<file path="src/rtl/spi_cfg_if.sv">
// SPI decoder <-> config register bank link: valid/ready write channel and
// fixed-latency read channel.
//   wr_valid/wr_ready/wr_addr/wr_data : write request with handshake
//   rd_valid/rd_addr                  : read request (always accepted)
//   rd_data/rd_data_valid             : read response, one cycle after request
interface spi_cfg_if #(
    parameter int unsigned ADDR_W = 4,
    parameter int unsigned DATA_W = 12
) ();
    logic              wr_valid;
    logic              wr_ready;
    logic [ADDR_W-1:0] wr_addr;
    logic [DATA_W-1:0] wr_data;
    logic              rd_valid;
    logic [ADDR_W-1:0] rd_addr;
    logic [DATA_W-1:0] rd_data;
    logic              rd_data_valid;

    // SPI frame decoder side
    modport master (
        output wr_valid, wr_addr, wr_data, rd_valid, rd_addr,
        input  wr_ready, rd_data, rd_data_valid
    );

    // Register bank side
    modport slave (
        input  wr_valid, wr_addr, wr_data, rd_valid, rd_addr,
        output wr_ready, rd_data, rd_data_valid
    );
endinterface

</file>
<file path="src/rtl/spi_cfg_regbank.sv">
// Sandpile configuration register bank. Shadow registers are written over SPI
// and copied atomically to the active outputs only while the core is idle.
// Ports:
//   clk, rst          : clock, asynchronous active-high reset
//   bus (slave)       : write handshake and read channel from the SPI decoder
//   core_idle         : core is between steps, commits allowed
//   run_o, step_o     : free-run enable, single-step pulse
//   reset_software_o  : SRST_CYCLES-long software reset to the core
//   cfg_update_o      : pulse in the cycle the active configuration changes
//   grid_size_o, drop_mode_o, speed_o, random_seed_o : active configuration
//   err_o             : sticky error (bad write address), cleared by STATUS read
module spi_cfg_regbank #(
    parameter int unsigned ADDR_W      = 4,
    parameter int unsigned DATA_W      = 12,
    parameter int unsigned GRID_W      = 9,
    parameter int unsigned SPEED_W     = 12,
    parameter int unsigned SEED_W      = 10,
    parameter int unsigned GRID_MIN    = 2,
    parameter int unsigned GRID_MAX    = 256,
    parameter int unsigned GRID_DEF    = 8,
    parameter int unsigned SPEED_DEF   = 50,
    parameter int unsigned CHIP_ID     = 'h5A1,
    parameter int unsigned THRESHOLD   = 4,
    parameter int unsigned SRST_CYCLES = 4
) (
    input  logic               clk,
    input  logic               rst,
    spi_cfg_if.slave           bus,
    input  logic               core_idle,
    output logic               run_o,
    output logic               step_o,
    output logic               reset_software_o,
    output logic               cfg_update_o,
    output logic [GRID_W-1:0]  grid_size_o,
    output logic               drop_mode_o,
    output logic [SPEED_W-1:0] speed_o,
    output logic [SEED_W-1:0]  random_seed_o,
    output logic               err_o
);

    localparam int unsigned CNT_W = (SRST_CYCLES > 1) ? $clog2(SRST_CYCLES) : 1;
    localparam logic [CNT_W-1:0] SRST_LAST = CNT_W'(SRST_CYCLES - 1);

    localparam logic [ADDR_W-1:0] A_CTRL   = ADDR_W'(1);
    localparam logic [ADDR_W-1:0] A_STATUS = ADDR_W'(2);
    localparam logic [ADDR_W-1:0] A_ID     = ADDR_W'(10);
    localparam logic [ADDR_W-1:0] A_THR    = ADDR_W'(11);
    localparam logic [ADDR_W-1:0] A_GRID   = ADDR_W'(12);
    localparam logic [ADDR_W-1:0] A_DROP   = ADDR_W'(13);
    localparam logic [ADDR_W-1:0] A_SPEED  = ADDR_W'(14);
    localparam logic [ADDR_W-1:0] A_SEED   = ADDR_W'(15);

    localparam logic [GRID_W-1:0]  GRID_RST  = GRID_W'(GRID_DEF);
    localparam logic [SPEED_W-1:0] SPEED_RST = SPEED_W'(SPEED_DEF);

    typedef enum logic [1:0] {
        S_IDLE        = 2'd0,
        S_COMMIT_WAIT = 2'd1,
        S_SRST        = 2'd2
    } state_t;

    state_t             state, state_nx;
    logic [CNT_W-1:0]   cnt, cnt_nx;

    logic [GRID_W-1:0]  sh_grid, sh_grid_nx;
    logic               sh_drop, sh_drop_nx;
    logic [SPEED_W-1:0] sh_speed, sh_speed_nx;
    logic [SEED_W-1:0]  sh_seed, sh_seed_nx;

    logic [GRID_W-1:0]  grid_nx;
    logic               drop_nx;
    logic [SPEED_W-1:0] speed_nx;
    logic [SEED_W-1:0]  seed_nx;

    logic               run_nx, step_nx, srst_nx, upd_nx, err_nx;
    logic [DATA_W-1:0]  rd_data_nx;

    logic               wr_fire, ctrl_wr, wr_bad;
    logic               enter_srst, do_commit, run_step;
    logic [GRID_W-1:0]  grid_in, grid_clamped;

    assign bus.wr_ready = (state != S_SRST);
    assign wr_fire      = bus.wr_valid && bus.wr_ready;
    assign ctrl_wr      = wr_fire && (bus.wr_addr == A_CTRL);

    // Clamp incoming grid size into the legal range
    always_comb begin
        grid_in      = bus.wr_data[GRID_W-1:0];
        grid_clamped = grid_in;
        if (32'(grid_in) < GRID_MIN) begin
            grid_clamped = GRID_W'(GRID_MIN);
        end else if (32'(grid_in) > GRID_MAX) begin
            grid_clamped = GRID_W'(GRID_MAX);
        end
    end

    // Next-state and next-output logic
    always_comb begin
        state_nx    = state;
        cnt_nx      = cnt;
        sh_grid_nx  = sh_grid;
        sh_drop_nx  = sh_drop;
        sh_speed_nx = sh_speed;
        sh_seed_nx  = sh_seed;
        grid_nx     = grid_size_o;
        drop_nx     = drop_mode_o;
        speed_nx    = speed_o;
        seed_nx     = random_seed_o;
        run_nx      = run_o;
        step_nx     = 1'b0;
        upd_nx      = 1'b0;
        err_nx      = err_o;
        rd_data_nx  = bus.rd_data;
        wr_bad      = 1'b0;
        enter_srst  = 1'b0;
        do_commit   = 1'b0;
        run_step    = 1'b0;

        // Shadow writes; anything not writable flags an error
        if (wr_fire) begin
            case (bus.wr_addr)
                A_CTRL:  ;
                A_GRID:  sh_grid_nx  = grid_clamped;
                A_DROP:  sh_drop_nx  = bus.wr_data[0];
                A_SPEED: sh_speed_nx = bus.wr_data[SPEED_W-1:0];
                A_SEED:  sh_seed_nx  = bus.wr_data[SEED_W-1:0];
                default: wr_bad      = 1'b1;
            endcase
        end

        // Readback sees pre-write values
        if (bus.rd_valid) begin
            case (bus.rd_addr)
                A_STATUS: rd_data_nx = DATA_W'({err_o, (state == S_COMMIT_WAIT),
                                                (state == S_SRST), run_o});
                A_ID:     rd_data_nx = DATA_W'(CHIP_ID);
                A_THR:    rd_data_nx = DATA_W'(THRESHOLD);
                A_GRID:   rd_data_nx = DATA_W'(sh_grid);
                A_DROP:   rd_data_nx = DATA_W'(sh_drop);
                A_SPEED:  rd_data_nx = DATA_W'(sh_speed);
                A_SEED:   rd_data_nx = DATA_W'(sh_seed);
                default:  rd_data_nx = '0;
            endcase
        end

        // A new error beats the clear-on-read of STATUS
        if (wr_bad) begin
            err_nx = 1'b1;
        end else if (bus.rd_valid && (bus.rd_addr == A_STATUS)) begin
            err_nx = 1'b0;
        end

        case (state)
            S_IDLE: begin
                if (ctrl_wr) begin
                    if (bus.wr_data[1]) begin
                        enter_srst = 1'b1;
                    end else if (bus.wr_data[3]) begin
                        if (core_idle) begin
                            do_commit = 1'b1;
                        end else begin
                            state_nx = S_COMMIT_WAIT;
                        end
                    end else begin
                        run_step = 1'b1;
                    end
                end
            end
            S_COMMIT_WAIT: begin
                if (ctrl_wr && bus.wr_data[1]) begin
                    enter_srst = 1'b1;
                end else begin
                    if (ctrl_wr && !bus.wr_data[3]) begin
                        run_step = 1'b1;
                    end
                    if (core_idle) begin
                        do_commit = 1'b1;
                        state_nx  = S_IDLE;
                    end
                end
            end
            S_SRST: begin
                cnt_nx = cnt + CNT_W'(1);
                if (cnt == SRST_LAST) begin
                    state_nx = S_IDLE;
                end
            end
            default: state_nx = S_IDLE;
        endcase

        if (run_step) begin
            run_nx  = bus.wr_data[0];
            step_nx = bus.wr_data[2] && !run_o;
        end

        // Commit takes shadow values including a write accepted this cycle
        if (do_commit) begin
            grid_nx  = sh_grid_nx;
            drop_nx  = sh_drop_nx;
            speed_nx = sh_speed_nx;
            seed_nx  = sh_seed_nx;
            upd_nx   = 1'b1;
        end

        if (enter_srst) begin
            state_nx    = S_SRST;
            cnt_nx      = '0;
            sh_grid_nx  = GRID_RST;
            sh_drop_nx  = 1'b0;
            sh_speed_nx = SPEED_RST;
            sh_seed_nx  = '0;
            grid_nx     = GRID_RST;
            drop_nx     = 1'b0;
            speed_nx    = SPEED_RST;
            seed_nx     = '0;
            run_nx      = 1'b0;
            upd_nx      = 1'b1;
        end

        // Software reset output is high exactly while in SRST
        srst_nx = (state_nx == S_SRST);
    end

    // State and output registers
    always_ff @(posedge clk or posedge rst) begin
        if (rst) begin
            state             <= S_IDLE;
            cnt               <= '0;
            sh_grid           <= GRID_RST;
            sh_drop           <= 1'b0;
            sh_speed          <= SPEED_RST;
            sh_seed           <= '0;
            grid_size_o       <= GRID_RST;
            drop_mode_o       <= 1'b0;
            speed_o           <= SPEED_RST;
            random_seed_o     <= '0;
            run_o             <= 1'b0;
            step_o            <= 1'b0;
            reset_software_o  <= 1'b0;
            cfg_update_o      <= 1'b0;
            err_o             <= 1'b0;
            bus.rd_data       <= '0;
            bus.rd_data_valid <= 1'b0;
        end else begin
            state             <= state_nx;
            cnt               <= cnt_nx;
            sh_grid           <= sh_grid_nx;
            sh_drop           <= sh_drop_nx;
            sh_speed          <= sh_speed_nx;
            sh_seed           <= sh_seed_nx;
            grid_size_o       <= grid_nx;
            drop_mode_o       <= drop_nx;
            speed_o           <= speed_nx;
            random_seed_o     <= seed_nx;
            run_o             <= run_nx;
            step_o            <= step_nx;
            reset_software_o  <= srst_nx;
            cfg_update_o      <= upd_nx;
            err_o             <= err_nx;
            bus.rd_data       <= rd_data_nx;
            bus.rd_data_valid <= bus.rd_valid;
        end
    end

endmodule

</file>
<file path="src/flat_wrapper.sv">
// flat-port wrapper written by rule: the top's interface ports become plain ports
module spi_cfg_regbank_flat 
#(
    parameter int unsigned ADDR_W      = 4,
    parameter int unsigned DATA_W      = 12,
    parameter int unsigned GRID_W      = 9,
    parameter int unsigned SPEED_W     = 12,
    parameter int unsigned SEED_W      = 10,
    parameter int unsigned GRID_MIN    = 2,
    parameter int unsigned GRID_MAX    = 256,
    parameter int unsigned GRID_DEF    = 8,
    parameter int unsigned SPEED_DEF   = 50,
    parameter int unsigned CHIP_ID     = 'h5A1,
    parameter int unsigned THRESHOLD   = 4,
    parameter int unsigned SRST_CYCLES = 4
)
  (clk, rst, core_idle, run_o, step_o, reset_software_o, cfg_update_o, grid_size_o, drop_mode_o, speed_o, random_seed_o, err_o, bus_wr_valid, bus_wr_addr, bus_wr_data, bus_rd_valid, bus_rd_addr, bus_wr_ready, bus_rd_data, bus_rd_data_valid);
  spi_cfg_if #(.ADDR_W(ADDR_W), .DATA_W(DATA_W)) bus_i ();
  input  logic clk;
  input  logic rst;
  input  logic core_idle;
  output logic run_o;
  output logic step_o;
  output logic reset_software_o;
  output logic cfg_update_o;
  output logic [GRID_W-1:0] grid_size_o;
  output logic drop_mode_o;
  output logic [SPEED_W-1:0] speed_o;
  output logic [SEED_W-1:0] random_seed_o;
  output logic err_o;
  input wire logic [$bits(bus_i.wr_valid)-1:0] bus_wr_valid;
  input wire logic [$bits(bus_i.wr_addr)-1:0] bus_wr_addr;
  input wire logic [$bits(bus_i.wr_data)-1:0] bus_wr_data;
  input wire logic [$bits(bus_i.rd_valid)-1:0] bus_rd_valid;
  input wire logic [$bits(bus_i.rd_addr)-1:0] bus_rd_addr;
  output wire logic [$bits(bus_i.wr_ready)-1:0] bus_wr_ready;
  output wire logic [$bits(bus_i.rd_data)-1:0] bus_rd_data;
  output wire logic [$bits(bus_i.rd_data_valid)-1:0] bus_rd_data_valid;
  assign bus_i.wr_valid = bus_wr_valid;
  assign bus_i.wr_addr = bus_wr_addr;
  assign bus_i.wr_data = bus_wr_data;
  assign bus_i.rd_valid = bus_rd_valid;
  assign bus_i.rd_addr = bus_rd_addr;
  assign bus_wr_ready = bus_i.wr_ready;
  assign bus_rd_data = bus_i.rd_data;
  assign bus_rd_data_valid = bus_i.rd_data_valid;
  spi_cfg_regbank #(.ADDR_W(ADDR_W), .DATA_W(DATA_W), .GRID_W(GRID_W), .SPEED_W(SPEED_W), .SEED_W(SEED_W), .GRID_MIN(GRID_MIN), .GRID_MAX(GRID_MAX), .GRID_DEF(GRID_DEF), .SPEED_DEF(SPEED_DEF), .CHIP_ID(CHIP_ID), .THRESHOLD(THRESHOLD), .SRST_CYCLES(SRST_CYCLES)) u_core (.clk(clk), .rst(rst), .bus(bus_i), .core_idle(core_idle), .run_o(run_o), .step_o(step_o), .reset_software_o(reset_software_o), .cfg_update_o(cfg_update_o), .grid_size_o(grid_size_o), .drop_mode_o(drop_mode_o), .speed_o(speed_o), .random_seed_o(random_seed_o), .err_o(err_o));
endmodule
</file>
<file path="config.mk">
export PLATFORM = ihp-sg13g2
export DESIGN_NAME = spi_cfg_regbank_flat
export DESIGN_NICKNAME = d
export VERILOG_FILES = /design/src/rtl/spi_cfg_if.sv /design/src/rtl/spi_cfg_regbank.sv /design/src/flat_wrapper.sv
export SDC_FILE = /design/constraint.sdc
export NUM_CORES = 1
export LEC_CHECK = 0
export ABC_CLOCK_PERIOD_IN_PS = 1970
export BUFFER_PORTS_ARGS = -buffer_cell sg13g2_buf_2
export CAP_MARGIN = 20
export CORE_MARGIN = 22
export CORE_UTILIZATION = 51
export CTS_BUF_LIST = sg13g2_buf_8
export CTS_CLUSTER_SIZE = 8
export DETAILED_ROUTE_END_ITERATION = 7
export PLACE_DENSITY = 0.79
export SETUP_SLACK_MARGIN = 0.5
export SYNTH_ARGS = -nofsm -noshare
export SYNTH_HDL_FRONTEND = slang
export SYNTH_SLANG_ARGS = --single-unit
</file>
<file path="constraint.sdc">
create_clock -name clk -period 1.97 [get_ports clk]
set_input_delay 0.197 -clock clk [delete_from_list [all_inputs] [get_ports clk]]
set_output_delay 0.197 -clock clk [all_outputs]
set_load 0.05 [all_outputs]
</file>
== Word-level counts from Yosys, hierarchy flattened ==
Index checks and enable logic that the tools add are counted.

* Bits of input ports: 25
* Bits in writable memories: 0
* Output and inout bits: 51
* Logic and storage cells: 110
* Register bits: 86
* ROM bits: 0
* Memories kept: 0
* Latch bits: 0

* Reductions and logical operators: 14
* Add/subtract/negate cells: 1
* Shifts and indexed selects: 0
* Multiplexer cells: 59
* $lt $le $gt $ge: 2
* Equal/unequal tests: 17
* Multiply operators: 0
* Divide/modulo/power cells: 0
* Bitwise logic cells: 0

{| class="wikitable"
|+ Operators by type and width
! kind !! number
|-
| 12-bit case mux with 7 select lines || 1
|-
| 9-bit 2-to-1 mux || 7
|-
| 12-bit 2-to-1 mux || 5
|-
| 10-bit 2-to-1 mux || 5
|-
| 4-bit equality test (second input constant) || 10
|-
| 1-bit 2-to-1 mux || 27
|-
| 2-bit 2-to-1 mux || 10
|-
| 9-bit > comparator (second input constant) || 1
|-
| 9-bit by 2-bit less-than comparator with 1-bit output (second input constant) || 1
|-
| 2-bit nonzero test || 4
|-
| 2-bit equality test (second input constant) || 3
|-
| 1-bit logical AND || 6
|-
| 1-bit case mux with 2 select lines || 3
|-
| 2-bit case mux with 3 select lines || 1
|-
| 5-bit OR reduction || 1
|-
| 4-bit by 1-bit equality test with 1-bit output (second input constant) || 1
|-
| 4-bit by 2-bit equality test with 1-bit output (second input constant) || 1
|-
| 2-bit by 1-bit adder with 2-bit output (second input constant) || 1
|-
| 2-bit by 1-bit equality test with 1-bit output (second input constant) || 1
|-
| 1-bit logical NOT || 2
|-
| 2-bit logical NOT || 1
|-
| 2-bit inequality test (second input constant) || 1
|}

== Depth between registers and ports, before layout ==
Gate-level depths: netlist of run 1.

* Word-level depth: 9
* Gate-level depth with buffers: 8
* Depth with buffers taken out: 5

== Worst setup path after synthesis of run 1 ==
OpenSTA, ideal clock, no wires.

* Path type: register to register
* Start: register, netlist name u_core.reset_software_o
* End: register u_core.speed_o[2]
* Stages on the path, launching flop included: 9
* Setup slack: 0.665 ns
* Period minus slack after synthesis: 1.305 ns
* Library setup time: 0.123 ns
* Data required time: 1.847 ns
* Path buffers: 3
* Arrival: 1.182 ns
* Cell sequence: dfrbpq_1 -> nand2b_2 -> buf_8 -> nand4_1 -> buf_4 -> buf_4 -> mux2_1 -> and2_1 -> mux2_1

{| class="wikitable"
|+ RTL lines
! what !! RTL line !! text
|-
| to (signal assigned) || spi_cfg_regbank.sv:253 || <nowiki>speed_o <= speed_nx;</nowiki>
|-
| to (decl) || spi_cfg_regbank.sv:36 || <nowiki>output logic [SPEED_W-1:0] speed_o,</nowiki>
|}

==> results.json, run 1 <==
{
  "synth_area_leaders": "dfrbpq_1 58%, mux2_1 14%, a21oi_1 3.0%",
  "yosysTopAreaCell": "dfrbpq_1",
  "nets": 503,
  "diodes": 0,
  "ys_seq_elements": 85,
  "critPathLaunchType": "flop",
  "setup_viol": 0,
  "critical_path.cell_chain": "nand2b_2 -> buf_1 -> nand4_1 -> buf_4 -> buf_1 -> mux2_1 -> and2_1 -> mux2_1",
  "grt_max_degree": 17,
  "power.leakage_uw": 0.394,
  "start_util": 0.518,
  "cap_violations": 0,
  "cts_buffers": 17,
  "grt_pass1_wl_um": 21500,
  "antenna_found_initial": 0,
  "nFillCells": 716,
  "hold_violations": 0,
  "yosys.area_share.simple": 0.153,
  "clock_latency_ns": 0.22,
  "critPathBufInv": 3,
  "swShare": 0.232,
  "clkTransAtPathRegs_ns": 0.03,
  "required_ns": 2.08,
  "clock-sinks": 85,
  "status": "finished, violations left",
  "combPwrFrac": 0.190,
  "grt_use_total": 0.0732,
  "ys_seq_area_frac": 0.579,
  "worstSetupEndpointType": "flop",
  "critPathMaxStageDelay_ns": 0.26,
  "p_int_uw": 3820,
  "p_seq_frac": 0.593,
  "drt-pass1-iter-count": 4,
  "core-area_um2": 13900,
  "p_per_area_nw_per_um2": 589,
  "grt_pass1_vias": 3197,
  "layout_commonest_cell": "dfrbpq_1",
  "cts_tree": "built",
  "yosys_warnings": 1,
  "synth.distinct_cells": 32,
  "fin_util": 0.608,
  "synth-xor-area-share": 0.00403,
  "final_cell_mix": "85 x dfrbpq_1, 83 x buf_2, 54 x mux2_1",
  "area_growth_pct": 17.3,
  "avgSynthCellArea_um2": 20.1,
  "pin_count": 76,
  "cpMaxStageDelayCell": "dfrbpq_1",
  "drt_wl_total_um": 13900,
  "place_congestion": 0.509,
  "h-tree-depth": 4,
  "slew_headroom": 0.873,
  "fin_crit_sh": 0.679,
  "synthCells": 358,
  "routedWlPerCell_um": 28.6,
  "drc": 0,
  "grt-ovfl-total": 0,
  "multiInputGateArea_um2": 2670,
  "regArea_um2": 4160,
  "syn_area_um2": 7200,
  "rsz0062_at_grt": "no",
  "tapCellCount": 0,
  "cts_hold_buffers": 0,
  "ir_drop_uv": 8640,
  "clk_path_buf_depth": 2,
  "clock.fmax_ghz": 0.748,
  "ant_nets": 0,
  "syn-num-nets": 383,
  "root_buffer": "buf_8",
  "synthMuxAreaShare": 0.136,
  "die_width_um": 163,
  "via_count": 3044,
  "p_clk_frac": 0.216,
  "io_buffers": 75,
  "period_needed_ns": 1.34,
  "via_per_inst": 6.25,
  "min_path_type": "in -> reg",
  "fin_ws_ns": 0.633,
  "die_h_um": 163,
  "critical_path.top_delay_family": "buffers and inverters",
  "switching_power_uw": 1150,
  "reg2reg_slack_ns": 0.63,
  "drive_gt1_frac": 0.240,
  "criticalPathCategory": "reg -> reg",
  "setup-tns-final_ns": 0,
  "pre_cts_ws_ns": 0.441,
  "synth_flop_cell": "dfrbpq_1",
  "post-dp-hpwl_um": 10900,
  "arrival_ns": 1.44,
  "worst_pin_slew_ns": 0.319,
  "synth_comb_area_leader": "simple AND/OR/NAND/NOR gates",
  "synth_compound_area_frac": 0.0768,
  "fin_skew_ns": 0.00450,
  "crit_fanout": 8,
  "fp.dieArea_um2": 26500,
  "synth_top_area_frac": 0.579,
  "failed_checks": "fanout limit",
  "drv_fanout": 1,
  "slew_violations": 0,
  "drt_iter0_markers": 174,
  "num_rows": 31
}
power by group through the flow:
| stage | Clock (uW) | Sequential [uW] | Combinational [uW] |
|---|---|---|---|
| 2_1_floorplan | 0 | 3200 | 414 |
| 3_3_place_gp | 0 | 2970 | 934 |
| 3_5_place_dp | 0 | 2970 | 945 |
| 4_1_cts | 1090 | 2950 | 955 |
| 5_1_grt | 1160 | 2980 | 1020 |
| 6_report | 1080 | 2950 | 946 |
worst register-to-register path, stage delays in order (launching register included):
cell and delay (ns):
dfrbpq_1 0.26, nand2b_2 0.12, buf_1 0.14, nand4_1 0.07, buf_4 0.11, buf_1 0.13, mux2_1 0.19, and2_1 0.09
mux2_1 0.12
through the flow:
stage	cells	power (uW)	hold WS (ns)	area, um2
after CTS	484	5000	0.113	8420
final	487	4970	0.126	8440
after global routing	487	5150	0.117	8440
after detailed placement	453	3920	0.279	7930
after floorplan	358	3610	0.229	7200
after global placement	453	3900	0.280	7930
flip-flops by register name, summed over array words and instances, names as in the netlist, 2 cells and up:
signal	flops
u_core.random_seed_o	10
u_core.bus.rd_data	12
u_core.sh_seed	10
u_core.sh_speed	12
u_core.speed_o	12
u_core.sh_grid	9
u_core.cnt	2
u_core.grid_size_o	9
repair_timing:
action / CTS / global route
setup buffers: 3 / 3
gates resized for setup: 0 / 1
pin swaps: 2 / 0
endpoints found under the setup margin: 14 / 7
synth_stat cells, types with 3 or more instances:
library cell  count
nand2_1          25
nor2_1           23
nor2b_1           8
buf_8             6
a21oi_1          24
a22oi_1          13
and2_2            7
nand3_1           5
or2_1             8
o21ai_1          17
buf_1             7
and2_1           20
nand2b_1          4
buf_2             3
buf_4             3
nor3_1            4
dfrbpq_1         85
nand4_1           7
inv_1            18
mux2_1           54
logic make-up (layout without fill, tap and decap cells):
group / Yosys count / count (layout)
XOR/XNOR: 2 / 2
buffers and inverters: 38 / 167
multiplexers: 54 / 54
AO/OA/AOI/OAI: 57 / 57
AND/OR/NAND/NOR: 122 / 122
flip-flops: 85 / 85
worst paths after layout:
kind                                         start               endpoint  cells past startpoint
min in group asynchronous                      rst      u_core.sh_seed[1]                      2
setup / recovery           u_core.reset_software_o      u_core.speed_o[3]                      8
hold reg to reg              u_core.grid_size_o[0]  u_core.grid_size_o[0]                      2
setup reg to reg           u_core.reset_software_o      u_core.speed_o[3]                      8
max in group asynchronous                      rst          u_core.step_o                      5
hold / removal                           core_idle        u_core.state[0]                      2
final cells by class:
cell class,instances,share of cell area
Inverter,19,0.0127
Sequential cell,85,0.493
Clock inverter,11,0.00709
Clock buffer,17,0.0475
Multi-Input combinational cell,235,0.316
Timing Repair Buffer,120,0.124
per-layer routing:
metal   global-route usage  share of wire  wire (um)  vias to the layer above
Metal5                   0         0.0011         16                        -
Metal3               0.118           0.45       6290                      110
Metal1                   -              -          -                     1544
Metal2               0.182           0.49       6870                     1388
Metal4                   0          0.053        732                        2
Note: power is estimated with default switching activity, not from simulation.
==> run 2: changes to the inputs <==
Settings changed: ABC_CLOCK_PERIOD_IN_PS 1970 to 1300, CORE_UTILIZATION 51 to 57, PLACE_DENSITY 0.79 to 0.83.
Clock period 1.97 ns to 1.3 ns, I/O delays scaled along.
==> results.json, run 2 (synthesis gave the netlist of run 1 again) <==
{
  "clock_latency_ns": 0.23,
  "arrival_ns": 1.26,
  "diodes": 0,
  "p_per_area_nw_per_um2": 850,
  "start_util": 0.587,
  "fin_ws_ns": 0.149,
  "regArea_um2": 4170,
  "multiInputGateArea_um2": 2800,
  "worstReg2RegEnd": "u_core.random_seed_o[2]",
  "ant_nets": 0,
  "num_rows": 29,
  "min_path_type": "in -> reg",
  "area_growth_pct": 26.4,
  "grt_pass1_vias": 3355,
  "crit_fanout": 7,
  "p_total_uw": 7740,
  "failed_checks": "fanout limit",
  "cap_violations": 0,
  "die_width_um": 156,
  "core-area_um2": 12300,
  "place_congestion": 0.524,
  "criticalPathCategory": "reg -> reg",
  "reg2reg_slack_ns": 0.15,
  "required_ns": 1.41,
  "fin_skew_ns": 0.00475,
  "rsz0062_at_grt": "yes",
  "timing.rr.start": "u_core.state[0]",
  "grt_max_degree": 17,
  "period_needed_ns": 1.15,
  "final_cell_mix": "91 x buf_2, 83 x dfrbpq_1, 54 x mux2_1",
  "fin_crit_sh": 0.886,
  "fp.dieArea_um2": 24500,
  "post-dp-hpwl_um": 11800,
  "cts_hold_buffers": 0,
  "status": "finished, violations left",
  "grt_pass1_wl_um": 23800,
  "slew_violations": 0,
  "top_regs": "u_core.bus.rd_data (12), u_core.sh_speed (12), u_core.speed_o (12)",
  "drt_wl_total_um": 16100,
  "via_per_inst": 6.49,
  "power.leakage_uw": 0.275,
  "drt-pass1-iter-count": 5,
  "clock-sinks": 85,
  "drt_iter0_markers": 266,
  "root_buffer": "buf_8",
  "tapCellCount": 0,
  "whs_endpoint": "u_core.state[0]",
  "h-tree-depth": 4,
  "pre_cts_ws_ns": 0.0309,
  "grt_use_total": 0.0891,
  "setup-tns-final_ns": 0,
  "worstSetupEndpointType": "flop",
  "cts_buffers": 17,
  "worstHoldStart": "core_idle",
  "pin_count": 76,
  "hold_violations": 0,
  "drc": 0,
  "antenna_found_initial": 0,
  "worstHoldPathCells": 2,
  "layout_commonest_cell": "buf_2",
  "drv_fanout": 1,
  "ir_drop_uv": 8730,
  "nFillCells": 483,
  "grt-ovfl-total": 0,
  "drive_gt1_frac": 0.320,
  "setup_viol": 0,
  "via_count": 3429,
  "slew_headroom": 0.908,
  "clock.fmax_ghz": 0.869,
  "cts_tree": "built",
  "routedWlPerCell_um": 30.5,
  "io_buffers": 75,
  "nets": 540,
  "die_h_um": 156,
  "rr_worst_depth": 7,
  "clkTransAtPathRegs_ns": 0.03,
  "worst_pin_slew_ns": 0.231,
  "clk_path_buf_depth": 2,
  "critPathLaunchType": "flop"
}
[run 2: critical path, cell delays in order (launching register included)]
cell      delay, ns
dfrbpq_2       0.19
nand2b_2       0.13
nand4_1        0.12
buf_2          0.14
buf_8          0.10
mux2_1         0.14
and2_1         0.12
mux2_1         0.10
[run 2: per-layer routing]
metal	up-vias	GRT usage	wire, um	part of all wire
Metal5	-	0	76	0.0047
Metal4	23	0.00305	1080	0.067
Metal3	172	0.135	6860	0.43
Metal2	1606	0.231	8120	0.50
Metal1	1628	-	-	-
[run 2: layout make-up]
class,instances,area share
clock buffer,17,0.0441
clock inverter,15,0.00898
inverter,19,0.0126
multi-input combinational,235,0.308
sequential,85,0.458
timing repair buffer,157,0.168
[run 2: power by group]
part	switching (uW)	internal [uW]
sequential	215	4270
combinational	958	620
clock	691	986
[run 2: worst max-delay path by stage]
stage | from | endpoint | slack, ns | cells after the start
4_1_cts | u_core.state[0] | u_core.random_seed_o[6] | 0.19 | 6
2_1_floorplan | u_core.reset_software_o | u_core.random_seed_o[4] | 0.13 | 7
3_5_place_dp | bus_wr_addr[1] | u_core.grid_size_o[4] | 0.03 | 7
3_3_place_gp | bus_wr_addr[1] | u_core.speed_o[9] | 0.09 | 7
6_report | u_core.state[0] | u_core.random_seed_o[2] | 0.15 | 7
5_1_grt | u_core.state[0] | u_core.speed_o[10] | 0.11 | 7
[run 2: timing repair]
action,in CTS,in global routing
gates resized for setup,35,18
pin swaps,7,6
setup endpoints to repair,72,75
setup buffers,26,12
[run 2: stage by stage]
| step | hold WS (ns) | std cells | utilization | area [um2] |
|---|---|---|---|---|
| 6_report | 0.0604 | 528 | 0.742 | 9100 |
| 5_1_grt | 0.0395 | 528 | 0.742 | 9100 |
| 4_1_cts | 0.0458 | 516 | 0.727 | 8920 |
| 3_5_place_dp | 0.283 | 458 | 0.656 | 8040 |
| 3_3_place_gp | 0.280 | 458 | 0.656 | 8040 |
| 2_1_floorplan | 0.162 | 358 | - | 7310 |
==> run 3: changes to the inputs <==
Settings changed: CORE_ASPECT_RATIO set to 0.8.
==> results.json, run 3 (synthesis gave the netlist of run 1 again) <==
{
  "finalInstanceArea_um2": 9280,
  "swShare": 0.244,
  "drive_gt1_frac": 0.333,
  "metal3_length_um": 7460,
  "clock.fmax_ghz": 0.896,
  "worstHoldStart": "core_idle",
  "nets": 546,
  "drt_wl_total_um": 17100,
  "p_total_uw": 7810,
  "cts_buffers": 17,
  "status": "finished, violations left",
  "cts_tree": "built",
  "die_width_um": 170,
  "num_rows": 26,
  "pin_count": 76,
  "fin_skew_ns": 0.00572,
  "setup-tns-final_ns": 0,
  "clk_path_buf_depth": 2,
  "route.metal4.wl_um": 1550,
  "worstSetupEndpointType": "flop",
  "area_growth_pct": 28.9,
  "period_needed_ns": 1.12,
  "cap_violations": 0,
  "routedWlPerCell_um": 32.0,
  "die_h_um": 145,
  "start_util": 0.585,
  "grt_pass1_vias": 3442,
  "crit_fanout": 5,
  "post-dp-hpwl_um": 11500,
  "clock-sinks": 85,
  "worstHoldPathCells": 2,
  "setup_viol": 0,
  "rr_worst_depth": 7,
  "final_cell_mix": "89 x buf_2, 81 x dfrbpq_1, 54 x mux2_1",
  "switching_power_uw": 1900,
  "p_per_area_nw_per_um2": 841,
  "pre_cts_ws_ns": 0.0618,
  "timing.rr.start": "u_core.state[0]",
  "power.leakage_uw": 0.272,
  "rsz0062_at_grt": "yes",
  "drv_fanout": 1,
  "placed_area_um2": 8120,
  "fin_ws_ns": 0.184,
  "ant_nets": 0,
  "fp.dieArea_um2": 24500,
  "drc": 0,
  "h-tree-depth": 4,
  "tapCellCount": 0,
  "whs_endpoint": "u_core.state[0]",
  "top_regs": "u_core.bus.rd_data (12), u_core.sh_speed (12), u_core.speed_o (12)",
  "antenna_found_initial": 0,
  "drt_iter0_markers": 298,
  "p_clk_frac": 0.217,
  "layout_commonest_cell": "buf_2",
  "diodes": 0,
  "p_seq_frac": 0.576,
  "critPathLaunchType": "flop",
  "via_per_inst": 6.52,
  "grt-ovfl-total": 0,
  "via_count": 3480,
  "grt_pass1_wl_um": 23800,
  "io_buffers": 75,
  "combPwrFrac": 0.207,
  "criticalPathCategory": "reg -> reg",
  "min_path_type": "in -> reg",
  "required_ns": 1.41,
  "grt_max_degree": 17,
  "slew_violations": 0,
  "p_int_uw": 5910,
  "slew_headroom": 0.890,
  "arrival_ns": 1.23,
  "wl_metal2_um": 8010,
  "worstReg2RegEnd": "u_core.speed_o[7]",
  "drt-pass1-iter-count": 4,
  "ir_drop_uv": 13200,
  "failed_checks": "fanout limit",
  "cts_hold_buffers": 0,
  "fin_crit_sh": 0.858,
  "root_buffer": "buf_8",
  "clock_latency_ns": 0.23,
  "core-area_um2": 12300,
  "place_congestion": 0.514,
  "worst_pin_slew_ns": 0.276,
  "hold_slack_ns": 0.0814,
  "clkTransAtPathRegs_ns": 0.03,
  "grt_use_total": 0.0862,
  "hold_violations": 0,
  "nFillCells": 475,
  "reg2reg_slack_ns": 0.18
}
[run 3: cell count changes in the layout (fill, tap and decap cells not counted), moves of 2 or more]
cell and delta:
dfrbpq_2 +2, and2_2 +2, buf_2 -2, dfrbpq_1 -2, nand2_2 -2, and2_1 -2, buf_8 +9, nand2_1 +2
[run 3: how the worst max path moves through the flow]
stage,depth (start not counted),to,from
3_3_place_gp,7,u_core.speed_o[6],bus_wr_addr[3]
4_1_cts,6,u_core.random_seed_o[3],u_core.state[0]
5_1_grt,7,u_core.grid_size_o[1],u_core.state[0]
6_report,7,u_core.speed_o[7],u_core.state[0]
2_1_floorplan,7,u_core.random_seed_o[4],u_core.reset_software_o
3_5_place_dp,8,u_core.speed_o[4],bus_wr_addr[1]
[run 3: layer usage]
metal,track usage,part of all wire
Metal2,0.205,0.47
Metal3,0.144,0.44
Metal4,0.00290,0.091
Metal5,0,0.0037
[run 3: metrics by stage]
| step | instances | util |
|---|---|---|
| floorplan | 358 | - |
| global placement | 462 | 0.660 |
| detailed placement | 462 | 0.660 |
| CTS | 525 | 0.735 |
| global route | 534 | 0.754 |
| finish | 534 | 0.754 |
[run 3: repair_timing]
item | in CTS | in global routing
setup buffers | 31 | 9
endpoints found under the setup margin | 72 | 77
gates resized for setup | 33 | 31
pin swaps | 7 | 12
[run 3: power by group through the flow]
stage,sequential (uW),combinational (uW),clock (uW)
after CTS,4480,1550,1710
after global placement,4500,1440,0
final,4500,1620,1690
after global routing,4540,1710,1820
after floorplan,4850,658,0
after detailed placement,4510,1470,0
[run 3: cell type report]
class / count / area (um2) / area share
Clock buffer: 17 / 401 / 0.0432
Clock inverter: 15 / 81.6 / 0.00880
Timing Repair Buffer: 163 / 1720 / 0.185
Inverter: 19 / 111 / 0.0119
Multi-Input combinational cell: 235 / 2800 / 0.302
Sequential cell: 85 / 4170 / 0.450
[run 3: critical path, cell delays in order, from the launching register on]
cell	delay (ns)
dfrbpq_2	0.18
nand2b_2	0.14
nand4_1	0.06
buf_2	0.13
buf_8	0.10
mux2_1	0.16
and2_1	0.10
mux2_1	0.12
